--- config.mk ---
export PLATFORM = ihp-sg13g2
export DESIGN_NAME = config_sequencer
export DESIGN_NICKNAME = d
export VERILOG_FILES = /design/src/rtl/config_sequencer_pkg.sv /design/src/rtl/config_sequencer_fifo.sv /design/src/rtl/config_sequencer.sv
export SDC_FILE = /design/constraint.sdc
export NUM_CORES = 1
export LEC_CHECK = 0
export BUFFER_PORTS_ARGS = -buffer_cell sg13g2_buf_4
export CAP_MARGIN = 20
export CORE_ASPECT_RATIO = 0.9
export CORE_MARGIN = 20
export CORE_UTILIZATION = 55
export DETAILED_ROUTE_END_ITERATION = 7
export GPL_TIMING_DRIVEN = 0
export PLACE_DENSITY = 0.78
export SLEW_MARGIN = 30
export SYNTH_ARGS = -nofsm -noshare
export SYNTH_HDL_FRONTEND = slang
export SYNTH_HIERARCHICAL = 1
export SYNTH_SLANG_ARGS = --single-unit
--- constraint.sdc ---
create_clock -name clk -period 1.55 [get_ports clk]
set_input_delay 0.155 -clock clk [delete_from_list [all_inputs] [get_ports clk]]
set_output_delay 0.155 -clock clk [all_outputs]
set_load 0.03 [all_outputs]
--- src/rtl/config_sequencer_pkg.sv ---
// Shared constants, state encoding and beat helper for the configuration-bus sequencer.
// Address map: 0-63 PE, 64 memory, 65-127 network.
package config_sequencer_pkg;

    localparam int CFG_NUM_PE = 64;
    localparam int CFG_ADDR_W = 7;
    localparam int CFG_DATA_W = 16;
    localparam logic [CFG_ADDR_W-1:0] CFG_ADDR_MEM = 7'd64;
    localparam logic [CFG_ADDR_W-1:0] CFG_ADDR_NET = 7'd65;

    typedef enum logic [1:0] {
        ST_IDLE = 2'd0,
        ST_ADDR = 2'd1,
        ST_DATA = 2'd2,
        ST_GAP  = 2'd3
    } cfg_state_t;

    // Address beats carry the 7-bit target zero-extended to the bus width.
    function automatic logic [CFG_DATA_W-1:0] addr_beat(input logic [CFG_ADDR_W-1:0] addr);
        return {9'b0, addr};
    endfunction

endpackage

--- src/rtl/config_sequencer_fifo.sv ---
// Synchronous request FIFO; full/empty come from pointers carrying one extra wrap bit.
// A pop never frees space for a push in the same cycle because full is taken from registers.
module cfg_req_fifo #(
    parameter int DEPTH = 4,
    parameter int WIDTH = 24
) (
    input  logic             clk,
    input  logic             rst,
    input  logic             push,
    input  logic [WIDTH-1:0] push_data,
    input  logic             pop,
    output logic [WIDTH-1:0] pop_data,
    output logic             full,
    output logic             empty
);

    localparam int PTR_W = $clog2(DEPTH);

    logic [WIDTH-1:0] mem_r [DEPTH];
    logic [PTR_W:0]   wr_ptr_r;
    logic [PTR_W:0]   rd_ptr_r;
    logic             do_push_s;
    logic             do_pop_s;

    assign full      = (wr_ptr_r[PTR_W] != rd_ptr_r[PTR_W]) &&
                       (wr_ptr_r[PTR_W-1:0] == rd_ptr_r[PTR_W-1:0]);
    assign empty     = (wr_ptr_r == rd_ptr_r);
    assign do_push_s = push && !full;
    assign do_pop_s  = pop && !empty;
    assign pop_data  = mem_r[rd_ptr_r[PTR_W-1:0]];

    // Pointer update; reset empties the queue.
    always_ff @(posedge clk or posedge rst) begin
        if (rst) begin
            wr_ptr_r <= {(PTR_W+1){1'b0}};
            rd_ptr_r <= {(PTR_W+1){1'b0}};
        end else begin
            if (do_push_s) begin
                wr_ptr_r <= wr_ptr_r + (PTR_W+1)'(1);
            end
            if (do_pop_s) begin
                rd_ptr_r <= rd_ptr_r + (PTR_W+1)'(1);
            end
        end
    end

    // Entry storage needs no reset: slots are only read after being written.
    always_ff @(posedge clk) begin
        if (do_push_s) begin
            mem_r[wr_ptr_r[PTR_W-1:0]] <= push_data;
        end
    end

endmodule

--- src/rtl/config_sequencer.sv ---
// Serialises queued (addr, data) writes onto the two-beat configuration bus: address, data, gap.
// Optional CFG_BROADCAST_EN macro expands a broadcast request into 64 PE writes.
module config_sequencer
    import config_sequencer_pkg::*;
#(
    parameter int DEPTH      = 4,
    parameter int GAP_CYCLES = 1
) (
    input  logic                  clk,
    input  logic                  rst,
    input  logic                  req_valid,
    output logic                  req_ready,
    input  logic [CFG_ADDR_W-1:0] req_addr,
    input  logic [CFG_DATA_W-1:0] req_data,
    input  logic                  req_bcast,
    output logic [CFG_DATA_W-1:0] cfg_data,
    output logic                  cfg_valid,
    input  logic                  cfg_ready,
    output logic                  busy,
    output logic [15:0]           write_count
);

`ifdef CFG_BROADCAST_EN
    localparam int ENTRY_W = 1 + CFG_ADDR_W + CFG_DATA_W;
`else
    localparam int ENTRY_W = CFG_ADDR_W + CFG_DATA_W;
`endif
    localparam int GAP_W = (GAP_CYCLES > 1) ? $clog2(GAP_CYCLES) : 1;
    localparam logic [GAP_W-1:0] GAP_LAST = GAP_W'(GAP_CYCLES - 1);

    cfg_state_t            state_r;
    logic                  cfg_valid_r;
    logic [CFG_DATA_W-1:0] cfg_data_r;
    logic [CFG_DATA_W-1:0] data_q_r;
    logic [GAP_W-1:0]      gap_cnt_r;
    logic [15:0]           write_count_r;

    logic [ENTRY_W-1:0]    push_entry_s;
    logic [ENTRY_W-1:0]    pop_entry_s;
    logic                  fifo_full_s;
    logic                  fifo_empty_s;
    logic                  pop_s;
    logic [CFG_ADDR_W-1:0] pop_addr_s;
    logic [CFG_DATA_W-1:0] pop_data_s;

`ifdef CFG_BROADCAST_EN
    logic                  bcast_q_r;
    logic [5:0]            bcast_cnt_r;
    logic                  pop_bcast_s;

    assign push_entry_s = {req_bcast, req_addr, req_data};
    assign pop_bcast_s  = pop_entry_s[ENTRY_W-1];
`else
    logic                  unused_bcast_s;

    assign push_entry_s   = {req_addr, req_data};
    assign unused_bcast_s = req_bcast;
`endif

    assign pop_data_s = pop_entry_s[CFG_DATA_W-1:0];
    assign pop_addr_s = pop_entry_s[CFG_DATA_W +: CFG_ADDR_W];
    assign pop_s      = (state_r == ST_IDLE) && !fifo_empty_s;

    assign req_ready   = !fifo_full_s;
    assign busy        = !fifo_empty_s || (state_r != ST_IDLE);
    assign cfg_valid   = cfg_valid_r;
    assign cfg_data    = cfg_data_r;
    assign write_count = write_count_r;

    cfg_req_fifo #(
        .DEPTH (DEPTH),
        .WIDTH (ENTRY_W)
    ) u_fifo (
        .clk       (clk),
        .rst       (rst),
        .push      (req_valid),
        .push_data (push_entry_s),
        .pop       (pop_s),
        .pop_data  (pop_entry_s),
        .full      (fifo_full_s),
        .empty     (fifo_empty_s)
    );

    // Bus FSM; outputs are loaded together with the state they belong to.
    always_ff @(posedge clk or posedge rst) begin
        if (rst) begin
            state_r       <= ST_IDLE;
            cfg_valid_r   <= 1'b0;
            cfg_data_r    <= 16'd0;
            data_q_r      <= 16'd0;
            gap_cnt_r     <= {GAP_W{1'b0}};
            write_count_r <= 16'd0;
`ifdef CFG_BROADCAST_EN
            bcast_q_r     <= 1'b0;
            bcast_cnt_r   <= 6'd0;
`endif
        end else begin
            case (state_r)
                ST_IDLE: begin
                    if (!fifo_empty_s) begin
                        data_q_r    <= pop_data_s;
                        cfg_valid_r <= 1'b1;
                        state_r     <= ST_ADDR;
`ifdef CFG_BROADCAST_EN
                        bcast_q_r   <= pop_bcast_s;
                        bcast_cnt_r <= 6'd0;
                        cfg_data_r  <= pop_bcast_s ? addr_beat(7'd0) : addr_beat(pop_addr_s);
`else
                        cfg_data_r  <= addr_beat(pop_addr_s);
`endif
                    end
                end
                ST_ADDR: begin
                    if (cfg_ready) begin
                        cfg_data_r <= data_q_r;
                        state_r    <= ST_DATA;
                    end
                end
                ST_DATA: begin
                    // Data beat lasts one cycle whatever the receiver's ready says.
                    cfg_valid_r   <= 1'b0;
                    cfg_data_r    <= 16'd0;
                    write_count_r <= write_count_r + 16'd1;
                    gap_cnt_r     <= {GAP_W{1'b0}};
                    state_r       <= ST_GAP;
                end
                ST_GAP: begin
                    if (gap_cnt_r == GAP_LAST) begin
`ifdef CFG_BROADCAST_EN
                        if (bcast_q_r && (bcast_cnt_r != 6'd63)) begin
                            bcast_cnt_r <= bcast_cnt_r + 6'd1;
                            cfg_valid_r <= 1'b1;
                            cfg_data_r  <= addr_beat({1'b0, bcast_cnt_r + 6'd1});
                            state_r     <= ST_ADDR;
                        end else begin
                            state_r <= ST_IDLE;
                        end
`else
                        state_r <= ST_IDLE;
`endif
                    end else begin
                        gap_cnt_r <= gap_cnt_r + GAP_W'(1);
                    end
                end
                default: begin
                    state_r     <= ST_IDLE;
                    cfg_valid_r <= 1'b0;
                    cfg_data_r  <= 16'd0;
                end
            endcase
        end
    end

endmodule

# After elaboration in Yosys (flattened, before gate mapping)
# Memories as Yosys holds them, arrays and structs flattened.
# Cells that the tools add are included.
# Widths: inputs -> output; s select.
totals:
  inputBits: 28
  ramBits: 92
  out_inout_bits: 35
  elab_cells: 52
  reg_bits: 58
  n_memories: 1
op_classes:
  n_eq_ne: 9
  n_reduce_logical: 16
  mux: 13
  n_addsub: 4
  bitwise: 1
mem_list:
  columns: ["memory", "depth", "width", "rd", "rd_ports_with_merged_regs", "wr", "line_no", "text"]
  rows:
  - ["u_fifo.mem_r", 4, 23, 1, 0, 1, "config_sequencer_fifo.sv:19", "logic [WIDTH-1:0] mem_r [DEPTH];"]
ops:
  columns: ["cell", "n"]
  rows:
  - ["$pmux 16 s3", 1]
  - ["$mux 16", 2]
  - ["$add 16x1->16 const B", 1]
  - ["$pmux 2 s4", 1]
  - ["$add 3x1->3 const B", 2]
  - ["$mux 2", 3]
  - ["$ne 2x2->1 const B", 3]
  - ["$reduce_and 3->1", 2]
  - ["$reduce_bool 2->1", 3]
  - ["$eq 2x2->1 const B", 2]
  - ["$logic_and 1x1->1", 4]
  - ["$mux 1", 4]
  - ["$pmux 1 s2", 2]
  - ["$reduce_and 2->1", 2]
  - ["$eq 3x3->1", 1]
  - ["$reduce_bool 3->1", 1]
  - ["$eq 2x1->1 const B", 1]
  - ["$eq 2x2->1", 1]
  - ["$logic_not 1->1", 2]
  - ["$logic_not 2->1", 1]
  - ["$add 1x1->1 const B", 1]
  - ["$logic_or 1x1->1", 1]
  - ["$ne 1x1->1", 1]
  - ["$not 1->1", 1]

# Longest topological paths before layout
# Gate-level depths: netlist (run 1).
depth:
  depth_word: 6
  ltp_mapped: 10
  ltp_nobuf: 6

# Cells and area by module
# Netlist (run 1), hierarchy kept.
by_module_without_submodules:
  columns: ["mod", "instances", "cells_per_inst", "area_per_inst_um2", "seq_area_each_um2"]
  rows:
  - ["cfg_req_fifo", 1, 262, 7999.7, 4800.9]
  - ["config_sequencer", 1, 188, 3933.6, 2498.4]

# Worst setup path before layout (run 1)
# OpenSTA, ideal clock, no wires.
synth_path:
  path_type: "register -> register"
  from: "register u_fifo.wr_ptr_r[0]"
  to: "register u_fifo.rd_ptr_r[2]"
  arrival_ps: 1130
  stages_incl_launch_ff: 9
  period_less_slack_ps: 1253
  required_time_ps: 1427
  slack_ps: 297
  path_buffers: 2
  setup_ps: 123
  cell_sequence: "dfrbpq_1 > buf_8 > xnor2_1 > nand3_1 > inv_1 > nor3_2 > buf_8 > nand4_1 > xnor2_1"
synth_between:
  elab_chain_len: 4
synth_rtl:
  columns: ["item", "line_no", "text"]
  rows:
  - ["start, declared", "config_sequencer_fifo.sv:20", "logic [PTR_W:0] wr_ptr_r;"]
  - ["start signal, assigned", "config_sequencer_fifo.sv:35", "wr_ptr_r <= {(PTR_W+1){1'b0}};"]
  - ["start signal, assigned", "config_sequencer_fifo.sv:39", "wr_ptr_r <= wr_ptr_r + (PTR_W+1)'(1);"]
  - ["$eq 3x3->1", "config_sequencer_fifo.sv:27", "assign empty = (wr_ptr_r == rd_ptr_r);"]
  - ["via fifo_empty_s", "config_sequencer.sv:41", "logic fifo_empty_s;"]
  - ["$logic_not 1->1", "config_sequencer.sv:62", "assign pop_s = (state_r == ST_IDLE) && !fifo_empty_s;"]
  - ["$logic_and 1x1->1", "config_sequencer.sv:62", null]
  - ["via pop_s", "config_sequencer.sv:42", "logic pop_s;"]
  - ["$logic_and 1x1->1", "config_sequencer_fifo.sv:29", "assign do_pop_s = pop && !empty;"]
  - ["end signal, assigned", "config_sequencer_fifo.sv:36", "rd_ptr_r <= {(PTR_W+1){1'b0}};"]
  - ["end signal, assigned", "config_sequencer_fifo.sv:42", "rd_ptr_r <= rd_ptr_r + (PTR_W+1)'(1);"]
  - ["end, declared", "config_sequencer_fifo.sv:21", "logic [PTR_W:0] rd_ptr_r;"]
# The timed path passes the listed nets, and every way through them passes these cells.
# A chain may end at the register's enable or synchronous reset.

# Worst setup path in the final report (run 1)
layout_path:
  from: "register u_fifo.rd_ptr_r[0]"
  to: "register cfg_data_r[4] (netlist: cfg_data[4])"
layout_between:
  elab_chain_len: 3
  elab_cells_between_ends: 6
  classes_between: "2 x eq/ne; 2 x mux; 1 x reduce/logical; 1 x memory"
layout_rtl:
  columns: ["item", "line_no", "text"]
  rows:
  - ["$mem_v2 4x23", null, null]
  - ["via pop_entry_s[20]", "config_sequencer.sv:39", "logic [ENTRY_W-1:0] pop_entry_s;"]
  - ["$mux 16", "config_sequencer.sv:100", "if (!fifo_empty_s) begin"]
  - ["$pmux 16 s3", "config_sequencer.sv:98", "case (state_r)"]
  - ["end signal, assigned", "config_sequencer.sv:109", "cfg_data_r <= addr_beat(pop_addr_s);"]
  - ["end signal, assigned", "config_sequencer.sv:115", "cfg_data_r <= data_q_r;"]
  - ["end, declared", "config_sequencer.sv:33", "logic [CFG_DATA_W-1:0] cfg_data_r;"]
# The timed path passes the listed nets, and every way through them passes these cells. The select of a mux whose other input is x is not followed.

==> flow_metrics.py, run 1 <==
metrics = {
    "sta": {
        "finalCriticalPeriod_ps": 1499,
        "maxSlewHeadroom_pct": 88.17,
        "setup_viol": 0,
        "drv_fanout": 1,
        "max_freq_mhz": 667.0,
        "fin_ws_ps": 50.84,
        "rsz0062_at_grt": "true",
        "slew_viol_final": 0,
        "fin_skew_ps": 7.258,
        "fin_crit_sh_pct": 96.72,
        "tightest_slew_ps": 296.6,
        "hold_viol_final": 0,
    },
    "power": {
        "power_frac_seq_pct": 47.2,
        "p_sw_mw": 4.107,
        "pwr-share-clk_pct": 24.6,
        "swShare_pct": 22.93,
        "vdd_drop_max_mv": 7.511,
        "power_density_mw_per_mm2": 1125,
        "p_comb_share_pct": 28.2,
        "leakage_nw": 482.1,
        "p_int_mw": 13.81,
    },
    "die": {
        "core-area_sq_mm": 0.02110,
        "die_h_um": 179.7,
        "die-area_sq_mm": 0.03510,
        "boundaryPins": 63,
        "nWellTaps": 0,
        "die_x_um": 195.3,
        "start_util_pct": 56.56,
        "rows": 36,
    },
    "detailed_routing": {
        "drt_iter0_markers": 134,
        "wire_per_inst_um": 29.42,
        "wl_metal2_um": 11700,
        "routed_wirelength_um": 21710,
        "route.metal3.wl_um": 9537,
        "drc": 0,
        "routed_via_density": 5.730,
        "antenna_left": 0,
        "dr.pass1.iters": 4,
        "vias": 4229,
        "wl_metal4_um": 476,
    },
    "critical_path": {
        "critPathCaptureType": "flip-flop",
        "path_delay_family": "buffers and inverters",
        "startpoint_type": "flip-flop",
        "crit_type": "reg2reg",
        "cpMostUsedCell": "buf_2",
        "r2r-start": "u_fifo/rd_ptr_r[0]",
        "crit_buf_inv": 4,
        "cp_slowest_stage_delay_ps": 270,
        "worstPathCellList": "buf_8 > buf_2 > buf_2 > buf_4 > mux4_1 > o21ai_1 > a21oi_1",
        "path_max_fanout": 8,
        "cp.arrival_ps": 1730,
        "cp.required_ps": 1780,
        "crit_path_top_delay_cell": "mux4_1",
        "startpoint": "u_fifo/rd_ptr_r[0]",
    },
    "global_route": {
        "grtUsageTotal_pct": 8.518,
        "grt_pass1_vias": 4648,
        "grt-ovfl-total": 0,
        "grt_pass1_wl_um": 33390,
        "antenna_found_initial": 0,
        "grt_max_degree": 17,
    },
    "place": {
        "io_buffers": 61,
        "gp_congestion": 0.5298,
        "dp_hpwl_um": 15310,
        "place_inst": 633,
        "dp_worst_setup_slack_ps": -450.4,
    },
    "synth": {
        "syn_area_sq_mm": 0.01193,
        "syn_inst": 450,
        "ys_warn_count": 4,
        "ys_ff_latch": 149,
        "ys_seq_area_share_pct": 61.17,
        "ys_types": 30,
        "postSynthAreaPerCell_sq_um": 26.52,
    },
    "outcome": {
        "status": "finished, violations left",
        "violations": "max-fanout violations",
    },
    "clocking": {
        "path_clk_slew_ps": 30,
        "clock_sinks": 149,
        "cts_buffer_depth": 3,
        "cts_tree": "built",
        "insertion_delay_ps": 370,
        "htree_levels": 5,
        "cts-root-buf": "buf_8",
        "cts_buffers": 49,
    },
    "final_layout": {
        "fin_nets": 757,
        "layoutNonFillerInstCount": 738,
        "final_layout_size_suffix_gt1_share_pct": 21.14,
        "area_growth_pct": 33.43,
        "num_antenna_cells": 0,
        "utilization_pct": 75.47,
    },
    "hold_path": {
        "hold_path.class": "in2reg",
        "hold_start": "cfg_ready",
    },
    "run": {
        "maxCapViolCount": 0,
    },
}
-- Yosys cell counts --
master	n	share of area (%)
dfrbpq_1	149	61
mux2_1	108	16
o21ai_1	26	2.0
mux4_1	23	7.3
xnor2_1	21	2.6
inv_1	20	0.91
nand2_1	20	1.2
nand3_1	11	0.84
nor2_1	11	0.67
buf_2	9	0.68
a21oi_1	7	0.53
buf_8	7	1.4
buf_1	5	0.30
nand4_1	5	0.46
xor2_1	5	0.61
nor3_1	4	0.30
nor3_2	3	0.41
and4_1	2	0.24
buf_16	2	0.76
buf_4	2	0.24
a22oi_1	1	0.091
and2_1	1	0.076
nand2b_1	1	0.076
nand2b_2	1	0.12
nor2_2	1	0.091
nor2b_1	1	0.076
nor4_2	1	0.18
or2_1	1	0.076
or4_1	1	0.12
tiehi	1	0.061
-- stage by stage --
| stage | area (sq um) | hold slack (ps) | setup TNS, ps | power, mW |
|---|---|---|---|---|
| 2_1_floorplan | 12590 | 262.3 | 0 | 11.71 |
| 3_3_place_gp | 13480 | 274.4 | -7784 | 12.85 |
| 3_5_place_dp | 13700 | 277.1 | -9199 | 13.16 |
| 4_1_cts | 15830 | 4.618 | 0 | 17.79 |
| 5_1_grt | 15920 | 5.774 | -79.48 | 18.62 |
| 6_report | 15920 | 15.17 | 0 | 17.91 |
-- worst register-to-register path, delay by kind of cell, from the launching register on --
family / cells / stage delay, ps
muxes: 1 / 270
buffers and inverters: 4 / 640
DFF: 1 / 230
AOI/OAI and AO/OA: 2 / 220
-- registers in the layout (all words and copies together), names as in the netlist --
name / cells
state_r: 2
u_fifo/rd_ptr_r: 3
cfg_data: 16
u_fifo/mem_r: 92
u_fifo/wr_ptr_r: 3
write_count: 16
cfg_valid: 1
data_q_r: 16
-- per-layer routing --
layer | vias to the layer above | global-route usage, % | share of wire, %
Metal1 | 2235 | - | -
Metal2 | 1926 | 21.43 | 54
Metal3 | 66 | 13.65 | 44
Metal4 | 2 | 0 | 2.2
Metal5 | - | 0 | 0.014
-- kinds of logic (layout without fill, tap and decap cells) --
kind of cell / after synthesis / in the layout / share of synthesized area [%]
AND/OR/NAND/NOR: 64 / 64 / 4.957
AO/OA/AOI/OAI: 34 / 34 / 2.600
flip-flops: 149 / 149 / 61.17
other: 1 / 92 / 0.06082
multiplexers: 131 / 131 / 23.76
XOR/XNOR: 26 / 26 / 3.163
buffers and inverters: 45 / 242 / 4.288
-- worst paths after layout --
path	slack, ps	end	cells past startpoint
min in group asynchronous	130	u_fifo/rd_ptr_r[2]	2
setup reg to reg	50	cfg_data[4]	7
hold / removal	20	state_r[0]	3
hold reg to reg	280	write_count[15]	1
max in group asynchronous	650	write_count[9]	6
setup / recovery	50	cfg_data[4]	7
-- cell usage in the layout, fill, tap and decap left out, types with 19 or more instances in the layout --
master	synthesis	layout
buf_1	5	42
xnor2_1	21	21
mux2_1	108	108
dfrbpq_1	149	146
buf_8	7	42
buf_4	2	71
tiehi	1	92
mux4_1	23	23
o21ai_1	26	26
nand2_1	20	19
dlygate4sd3_1	0	24
inv_1	20	30
-- power groups by stage --
stage	Clock (mW)	Sequential (mW)	Combinational, mW
after floorplan	0	8.46	3.25
after global placement	0	8.40	4.45
after detailed placement	0	8.48	4.67
after CTS	4.43	8.46	4.91
after global routing	4.62	8.59	5.40
final	4.41	8.45	5.06
-- layout make-up --
| type | instances | area [sq um] |
|---|---|---|
| multi-input combinational | 255 | 4119 |
| inverter | 20 | 110.7 |
| buffer | 24 | 408.2 |
| fill | 755 | 5175 |
| timing repair buffer | 138 | 1749 |
| tie | 92 | 667.7 |
| sequential | 149 | 7305 |
| clock inverter | 11 | 59.88 |
| clock buffer | 49 | 1504 |
-- repair_timing --
item,in CTS,in global routing
resized for setup,14,14
endpoints found under the setup margin,64,55
pin swaps,5,5
setup buffers,19,8
endpoints found under the hold margin,93,0
hold buffers,24,0
Power figures use the tool's default switching activity.
==> inputs of run 2 (changes only) <==
- ABC_AREA: not set -> 1
- CORE_ASPECT_RATIO: 0.9 -> 0.7
- HOLD_SLACK_MARGIN: not set -> 0.1
- PLACE_DENSITY: 0.78 -> 0.77
==> run 2 against run 1 <==
Compared with the run above:
- highest routed layer unchanged
- first-iteration DRC count increased by 140%
- total power increased by 5.9%
- worst setup slack got worse by 60 ps
- global-route usage increased by 2.0 points
- the run ends with max-fanout violations, negative setup slack unresolved
- core utilization decreased by 1.3 points
- clock skew increased by 1.5 ps
- via count increased by 52%
- critical path type is now reg2out
- routed wire length increased by 41%
- sequential power decreased by 3.0%
==> flow_metrics.py, run 2 <==
metrics = {
    "detailed_routing": {
        "wire_per_inst_um": 28.16,
        "dr.pass1.iters": 4,
        "antenna_left": 0,
        "drt_iter0_markers": 325,
        "vias": 6417,
        "routed_wirelength_um": 30580,
        "routed_via_density": 5.909,
        "drc": 0,
    },
    "critical_path": {
        "reg2reg_slack_ps": 40,
        "r2r-start": "u_fifo/rd_ptr_r[2]",
        "startpoint_type": "flip-flop",
        "reg2regPathDepth": 10,
        "path_delay_family": "buffers and inverters",
        "crit_type": "reg2out",
        "worstPathCellList": "xor2_1 > nand3_1 > buf_8 > buf_16 > buf_16 > buf_16 > inv_8 > inv_4 > buf_8",
        "path_max_fanout": 6,
        "critPathCaptureType": "output pin",
        "cp.arrival_ps": 1400,
        "crit_buf_inv": 7,
        "cpMostUsedCell": "buf_16",
        "rr_endpoint": "u_fifo/mem_r[3][10]",
        "crit_path_top_delay_cell": "dfrbpq_2",
        "cp_slowest_stage_delay_ps": 200,
        "cp.required_ps": 1390,
    },
    "synth": {
        "ys_ff_latch": 149,
        "yosysTopAreaCellShare_pct": 53.73,
        "synthTopCellsByCount": "dfrbpq_1 (149), nand2_2 (121), nand2_1 (97), nand4_1 (95), o21ai_1 (70)",
        "yosysMostFrequentCell": "dfrbpq_1",
        "syn_inst": 769,
        "ys_warn_count": 4,
        "yosys-top-cells-area": "dfrbpq_1 (54%), nand2_2 (9.7%), nand4_1 (7.6%)",
        "syn_area_sq_mm": 0.01359,
        "postSynthAreaPerCell_sq_um": 17.67,
        "synth_flop_cell": "dfrbpq_1",
        "yosysTopAreaCell": "dfrbpq_1",
        "ys_types": 26,
        "ys_seq_area_share_pct": 53.73,
    },
    "die": {
        "die_h_um": 171.5,
        "boundaryPins": 63,
        "core-area_sq_mm": 0.02412,
        "rows": 34,
        "start_util_pct": 56.33,
        "nWellTaps": 0,
        "die-area_sq_mm": 0.03908,
        "die_x_um": 227.9,
    },
    "global_route": {
        "grt-ovfl-total": 0,
        "grt_pass1_vias": 6543,
        "grt_pass1_wl_um": 46470,
        "grt_max_degree": 17,
        "grtUsageTotal_pct": 10.53,
        "antenna_found_initial": 0,
    },
    "power": {
        "p_comb_share_pct": 33.4,
        "power_frac_seq_pct": 43.2,
        "pwr-share-clk_pct": 23.4,
        "swShare_pct": 29.78,
        "p_sw_mw": 5.651,
        "vdd_drop_max_mv": 19.23,
        "finalPower_mw": 18.98,
        "power_density_mw_per_mm2": 1061,
        "p_int_mw": 13.32,
        "leakage_nw": 546.0,
    },
    "sta": {
        "setup_viol": 1,
        "drv_fanout": 1,
        "holdWs_ps": 284.0,
        "finalCriticalPeriod_ps": 1559,
        "fin_crit_sh_pct": 100.6,
        "slew_viol_final": 0,
        "rsz0062_at_grt": "true",
        "tightest_slew_ps": 347.2,
        "maxSlewHeadroom_pct": 86.15,
        "fin_ws_ps": -8.858,
        "hold_viol_final": 0,
        "max_freq_mhz": 641.5,
        "fin_skew_ps": 8.726,
    },
    "final_layout": {
        "num_antenna_cells": 0,
        "area_growth_pct": 31.65,
        "fill_cells": 1016,
        "largest_reg_flops": 92,
        "fin_nets": 1105,
        "final_common_cell": "dfrbpq_1",
        "layout_common_cells": "dfrbpq_1 (145), nand2_2 (122), nand2_1 (96)",
        "final_layout_size_suffix_gt1_share_pct": 29.10,
        "multi_input_area_sq_mm": 0.005100,
        "seqCellArea_sq_mm": 0.007307,
    },
    "run": {
        "maxCapViolCount": 0,
    },
    "clocking": {
        "cts_tree": "built",
        "cts-root-buf": "buf_8",
        "clock_sinks": 149,
        "insertion_delay_ps": 370,
        "cts_buffers": 49,
        "path_clk_slew_ps": 20,
        "cts_buffer_depth": 3,
        "htree_levels": 5,
    },
    "hold_path": {
        "whs_endpoint": "u_fifo/mem_r[3][18]",
        "hold_path.class": "reg2reg",
        "hold_start": "u_fifo/mem_r[3][18]",
        "holdPathStages": 2,
    },
    "place": {
        "io_buffers": 60,
        "gp_congestion": 0.4747,
        "dp_worst_setup_slack_ps": -174.3,
        "dp_hpwl_um": 22400,
    },
    "outcome": {
        "violations": "max-fanout violations, negative setup slack",
        "status": "finished, violations left",
    },
}
run 2: cell types whose count changed after synthesis, moves of 13 or more:
cell / before / now
nand2_2: 0 / 121
mux2_1: 108 / 7
nand4_1: 5 / 95
nand2_1: 20 / 97
o21ai_1: 26 / 70
nor2_1: 11 / 49
a22oi_1: 1 / 30
mux4_1: 23 / 0
buf_1: 5 / 25
inv_1: 20 / 33
run 2: final cells by class:
cell class	instances	share of cell area [%]
Clock buffer	49	8.409
Inverter	35	1.207
Timing Repair Buffer	169	11.45
Tie cell	92	3.733
Buffer	60	5.498
Sequential cell	149	40.85
Clock inverter	11	0.3348
Multi-Input combinational cell	521	28.51
run 2: power groups by stage:
| stage | clock network [mW] | logic (mW) | registers [mW] |
|---|---|---|---|
| finish | 4.45 | 6.33 | 8.20 |
| CTS | 4.46 | 6.20 | 8.17 |
| global placement | 0 | 5.36 | 8.15 |
| detailed placement | 0 | 5.76 | 8.19 |
| floorplan | 0 | 3.65 | 8.26 |
| global route | 4.64 | 6.85 | 8.30 |
run 2: per-stage QoR:
stage	cell area [sq um]	cells	TNS (ps)	util, %
after floorplan	14260	860	0	-
after global placement	15130	920	-3462	62.71
after detailed placement	15580	982	-1806	64.58
after CTS	17780	1075	-124.2	73.72
after global routing	17890	1086	-642.0	74.15
final	17890	1086	-8.858	74.15
run 2: worst reg2reg max path, stage delays in order, from the launching register on:
cell      delay (ps)
dfrbpq_2         200
xor2_1           160
nand3_1          190
buf_8            140
buf_1            130
nand3_1           90
buf_8            100
buf_16            70
buf_2            170
nand2_2           90
nand2_2           40
run 2: timing repair:
| action | CTS | global route |
|---|---|---|
| hold buffers | 26 | 1 |
| hold endpoints to repair | 94 | 2 |
| pin swaps | 5 | 8 |
| resized for setup | 29 | 28 |
| setup buffers | 7 | 14 |
| setup endpoints to repair | 58 | 94 |
run 2: how the worst max path moves through the flow:
stage	cells after the start	to	startpoint
finish	9	req_ready	u_fifo/rd_ptr_r[2]
global route	10	req_ready	u_fifo/wr_ptr_r[1]
CTS	11	req_ready	u_fifo/rd_ptr_r[1]
detailed placement	14	data_q_r[10]	u_fifo/wr_ptr_r[1]
global placement	2	write_count[12]	rst
floorplan	13	u_fifo/rd_ptr_r[0]	u_fifo/wr_ptr_r[0]
run 2: per-layer routing:
layer   global-route usage (%)  up-vias  part of all wire [%]  wire, um
Metal1                       -     3281                     -         -
Metal3                   17.57      188                    47     14280
Metal5                       0        -                 0.075        23
Metal4                  0.3460        4                   3.5      1057
Metal2                   25.14     2944                    50     15220
run 2: cell families after synthesis:
logic type             after synthesis  synth area share [%]
flip-flops                         149                 53.73
buffers and inverters               98                 8.801
AO/OA/AOI/OAI                      113                 7.965
multiplexers                         7                0.9349
XOR/XNOR                            16                 1.710
other                                1               0.05342
AND/OR/NAND/NOR                    385                 26.81
==> inputs of run 3 (changes only) <==
- SETUP_SLACK_MARGIN: not set -> 0.02
==> run 3 against run 2 <==
Compared with the run above:
- final area grew 0.24%
- worst setup slack gained 71 ps
- the flow finishes with violations (max-fanout violations)
- critical path depth is the same
- via count grew 1.1%
- largest power group unchanged
- critical endpoint unchanged
- non-clock buffer count grew 6
- core utilization grew 0.18 points
- first-iteration DRC count grew 14%
==> flow_metrics.py, run 3 (synthesis gave the netlist of run 2 again) <==
metrics = {
    "detailed_routing": {
        "wl_metal4_um": 1384,
        "vias": 6485,
        "route.metal3.wl_um": 14350,
        "routed_wirelength_um": 30770,
        "antenna_left": 0,
        "routed_via_density": 5.939,
        "drt_iter0_markers": 370,
        "wl_metal2_um": 14980,
        "drc": 0,
        "dr.pass1.iters": 4,
        "wire_per_inst_um": 28.18,
    },
    "power": {
        "p_comb_share_pct": 33.5,
        "finalPower_mw": 19.04,
        "power_frac_seq_pct": 43.2,
        "power_density_mw_per_mm2": 1062,
        "p_int_mw": 13.36,
        "p_sw_mw": 5.681,
        "leakage_nw": 544.6,
        "vdd_drop_max_mv": 30.45,
        "swShare_pct": 29.83,
        "pwr-share-clk_pct": 23.4,
    },
    "final_layout": {
        "fin_area_sq_mm": 0.01793,
        "layoutNonFillerInstCount": 1092,
        "final_common_cell": "dfrbpq_1",
        "fill_cells": 1021,
        "area_growth_pct": 31.97,
        "final_layout_size_suffix_gt1_share_pct": 29.03,
        "utilization_pct": 74.33,
        "layout_common_cells": "dfrbpq_1 (142), nand2_2 (123), nand2_1 (95), nand4_1 (95), tiehi (92)",
        "fin_nets": 1111,
        "num_antenna_cells": 0,
        "largest_reg_flops": 92,
    },
    "die": {
        "core-area_sq_mm": 0.02412,
        "die_x_um": 227.9,
        "die-area_sq_mm": 0.03908,
        "nWellTaps": 0,
        "die_h_um": 171.5,
        "boundaryPins": 63,
        "rows": 34,
        "start_util_pct": 56.33,
    },
    "sta": {
        "rsz0062_at_grt": "true",
        "drv_fanout": 1,
        "finalCriticalPeriod_ps": 1488,
        "tightest_slew_ps": 341.7,
        "maxSlewHeadroom_pct": 86.37,
        "fin_crit_sh_pct": 95.98,
        "max_freq_mhz": 672.2,
        "fin_skew_ps": 10.30,
        "setup_viol": 0,
        "hold_viol_final": 0,
        "slew_viol_final": 0,
    },
    "place": {
        "place_inst": 983,
        "gp_congestion": 0.4785,
        "dp_hpwl_um": 22490,
        "io_buffers": 60,
        "placed_area_sq_mm": 0.01558,
    },
    "critical_path": {
        "path_max_fanout": 3,
        "reg2reg_slack_ps": 70,
        "r2r-start": "u_fifo/rd_ptr_r[2]",
        "startpoint_type": "flip-flop",
        "cp.arrival_ps": 1330,
        "reg2regPathDepth": 11,
        "cp.required_ps": 1390,
        "crit_type": "reg2out",
        "critPathCaptureType": "output pin",
        "rr_endpoint": "u_fifo/mem_r[2][11]",
    },
    "hold_path": {
        "holdPathStages": 2,
        "hold_start": "u_fifo/mem_r[1][17]",
        "hold_path.class": "reg2reg",
        "whs_endpoint": "u_fifo/mem_r[1][17]",
    },
    "clocking": {
        "cts_tree": "built",
        "path_clk_slew_ps": 30,
        "htree_levels": 5,
        "cts-root-buf": "buf_8",
        "cts_buffer_depth": 3,
        "insertion_delay_ps": 370,
        "cts_buffers": 49,
        "clock_sinks": 149,
    },
    "global_route": {
        "grtUsageTotal_pct": 10.56,
        "grt_pass1_wl_um": 46330,
        "grt-ovfl-total": 0,
        "grt_pass1_vias": 6574,
        "antenna_found_initial": 0,
        "grt_max_degree": 17,
    },
    "run": {
        "maxCapViolCount": 0,
    },
    "outcome": {
        "status": "finished, violations left",
        "violations": "max-fanout violations",
    },
}
-- run 3: cell count changes in the layout (fill, tap and decap cells not counted) --
cell           change
dlygate4sd3_1      -1
buf_2              -4
dfrbpq_1           -3
buf_1             +10
nand2_2            +1
nand2_1            -1
buf_4              +1
dfrbpq_2           +3
-- run 3: stage by stage --
stage	setup slack (ps)	setup TNS (ps)	hold WS [ps]
5_1_grt	-30.76	-30.76	272.5
2_1_floorplan	22.30	0	236.6
3_3_place_gp	-82.91	-3364	274.0
6_report	62.37	0	285.6
3_5_place_dp	-213.5	-1836	277.7
4_1_cts	0.2821	0	101.8
-- run 3: worst max path at each step --
stage / from / endpoint / slack [ps]
2_1_floorplan: u_fifo/wr_ptr_r[1] / u_fifo/rd_ptr_r[0] / 20
3_3_place_gp: rst / write_count[12] / -80
3_5_place_dp: state_r[0] / data_q_r[11] / -210
4_1_cts: u_fifo/wr_ptr_r[0] / req_ready / 0.3
5_1_grt: write_count[0] / write_count[15] / -30
6_report: u_fifo/rd_ptr_r[2] / req_ready / 60
-- run 3: timing repair --
item                                   CTS  global route
setup buffers                           25            10
pin swaps                                9             8
endpoints found under the hold margin   94             6
gates cloned                             0             0
resized for setup                       37            32
setup endpoints to repair               33           106
hold buffers                            25             1
-- run 3: layer usage --
metal,part of all wire (%),vias up,track usage (%)
Metal5,0.16,-,0
Metal4,4.5,8,0.4960
Metal3,47,213,17.70
Metal2,49,2964,24.93
Metal1,-,3300,-
-- run 3: layout make-up --
cell class	instances	area, sq um	area share, %
Buffer	59	988.8	5.515
Multi-Input combinational cell	521	5104	28.47
Inverter	35	215.9	1.204
Timing Repair Buffer	176	2077	11.59
Clock inverter	11	59.88	0.3339
Sequential cell	149	7312	40.78
Tie cell	92	667.7	3.724
Clock buffer	49	1504	8.389
-- run 3: worst max-delay path: stages, from the launching register on --
cell      delay (ps)
dfrbpq_2         190
xor2_1           140
buf_1            100
nand3_1          140
buf_8            130
buf_16            70
buf_16            70
inv_8             20
inv_4             20
buf_8             70
-- run 3: power groups by stage --
stage          logic (mW)  registers (mW)  clock network, mW
2_1_floorplan        3.65            8.26                  0
3_3_place_gp         5.34            8.16                  0
3_5_place_dp         5.75            8.20                  0
4_1_cts              6.28            8.20               4.46
5_1_grt              6.90            8.32               4.66
6_report             6.37            8.22               4.45
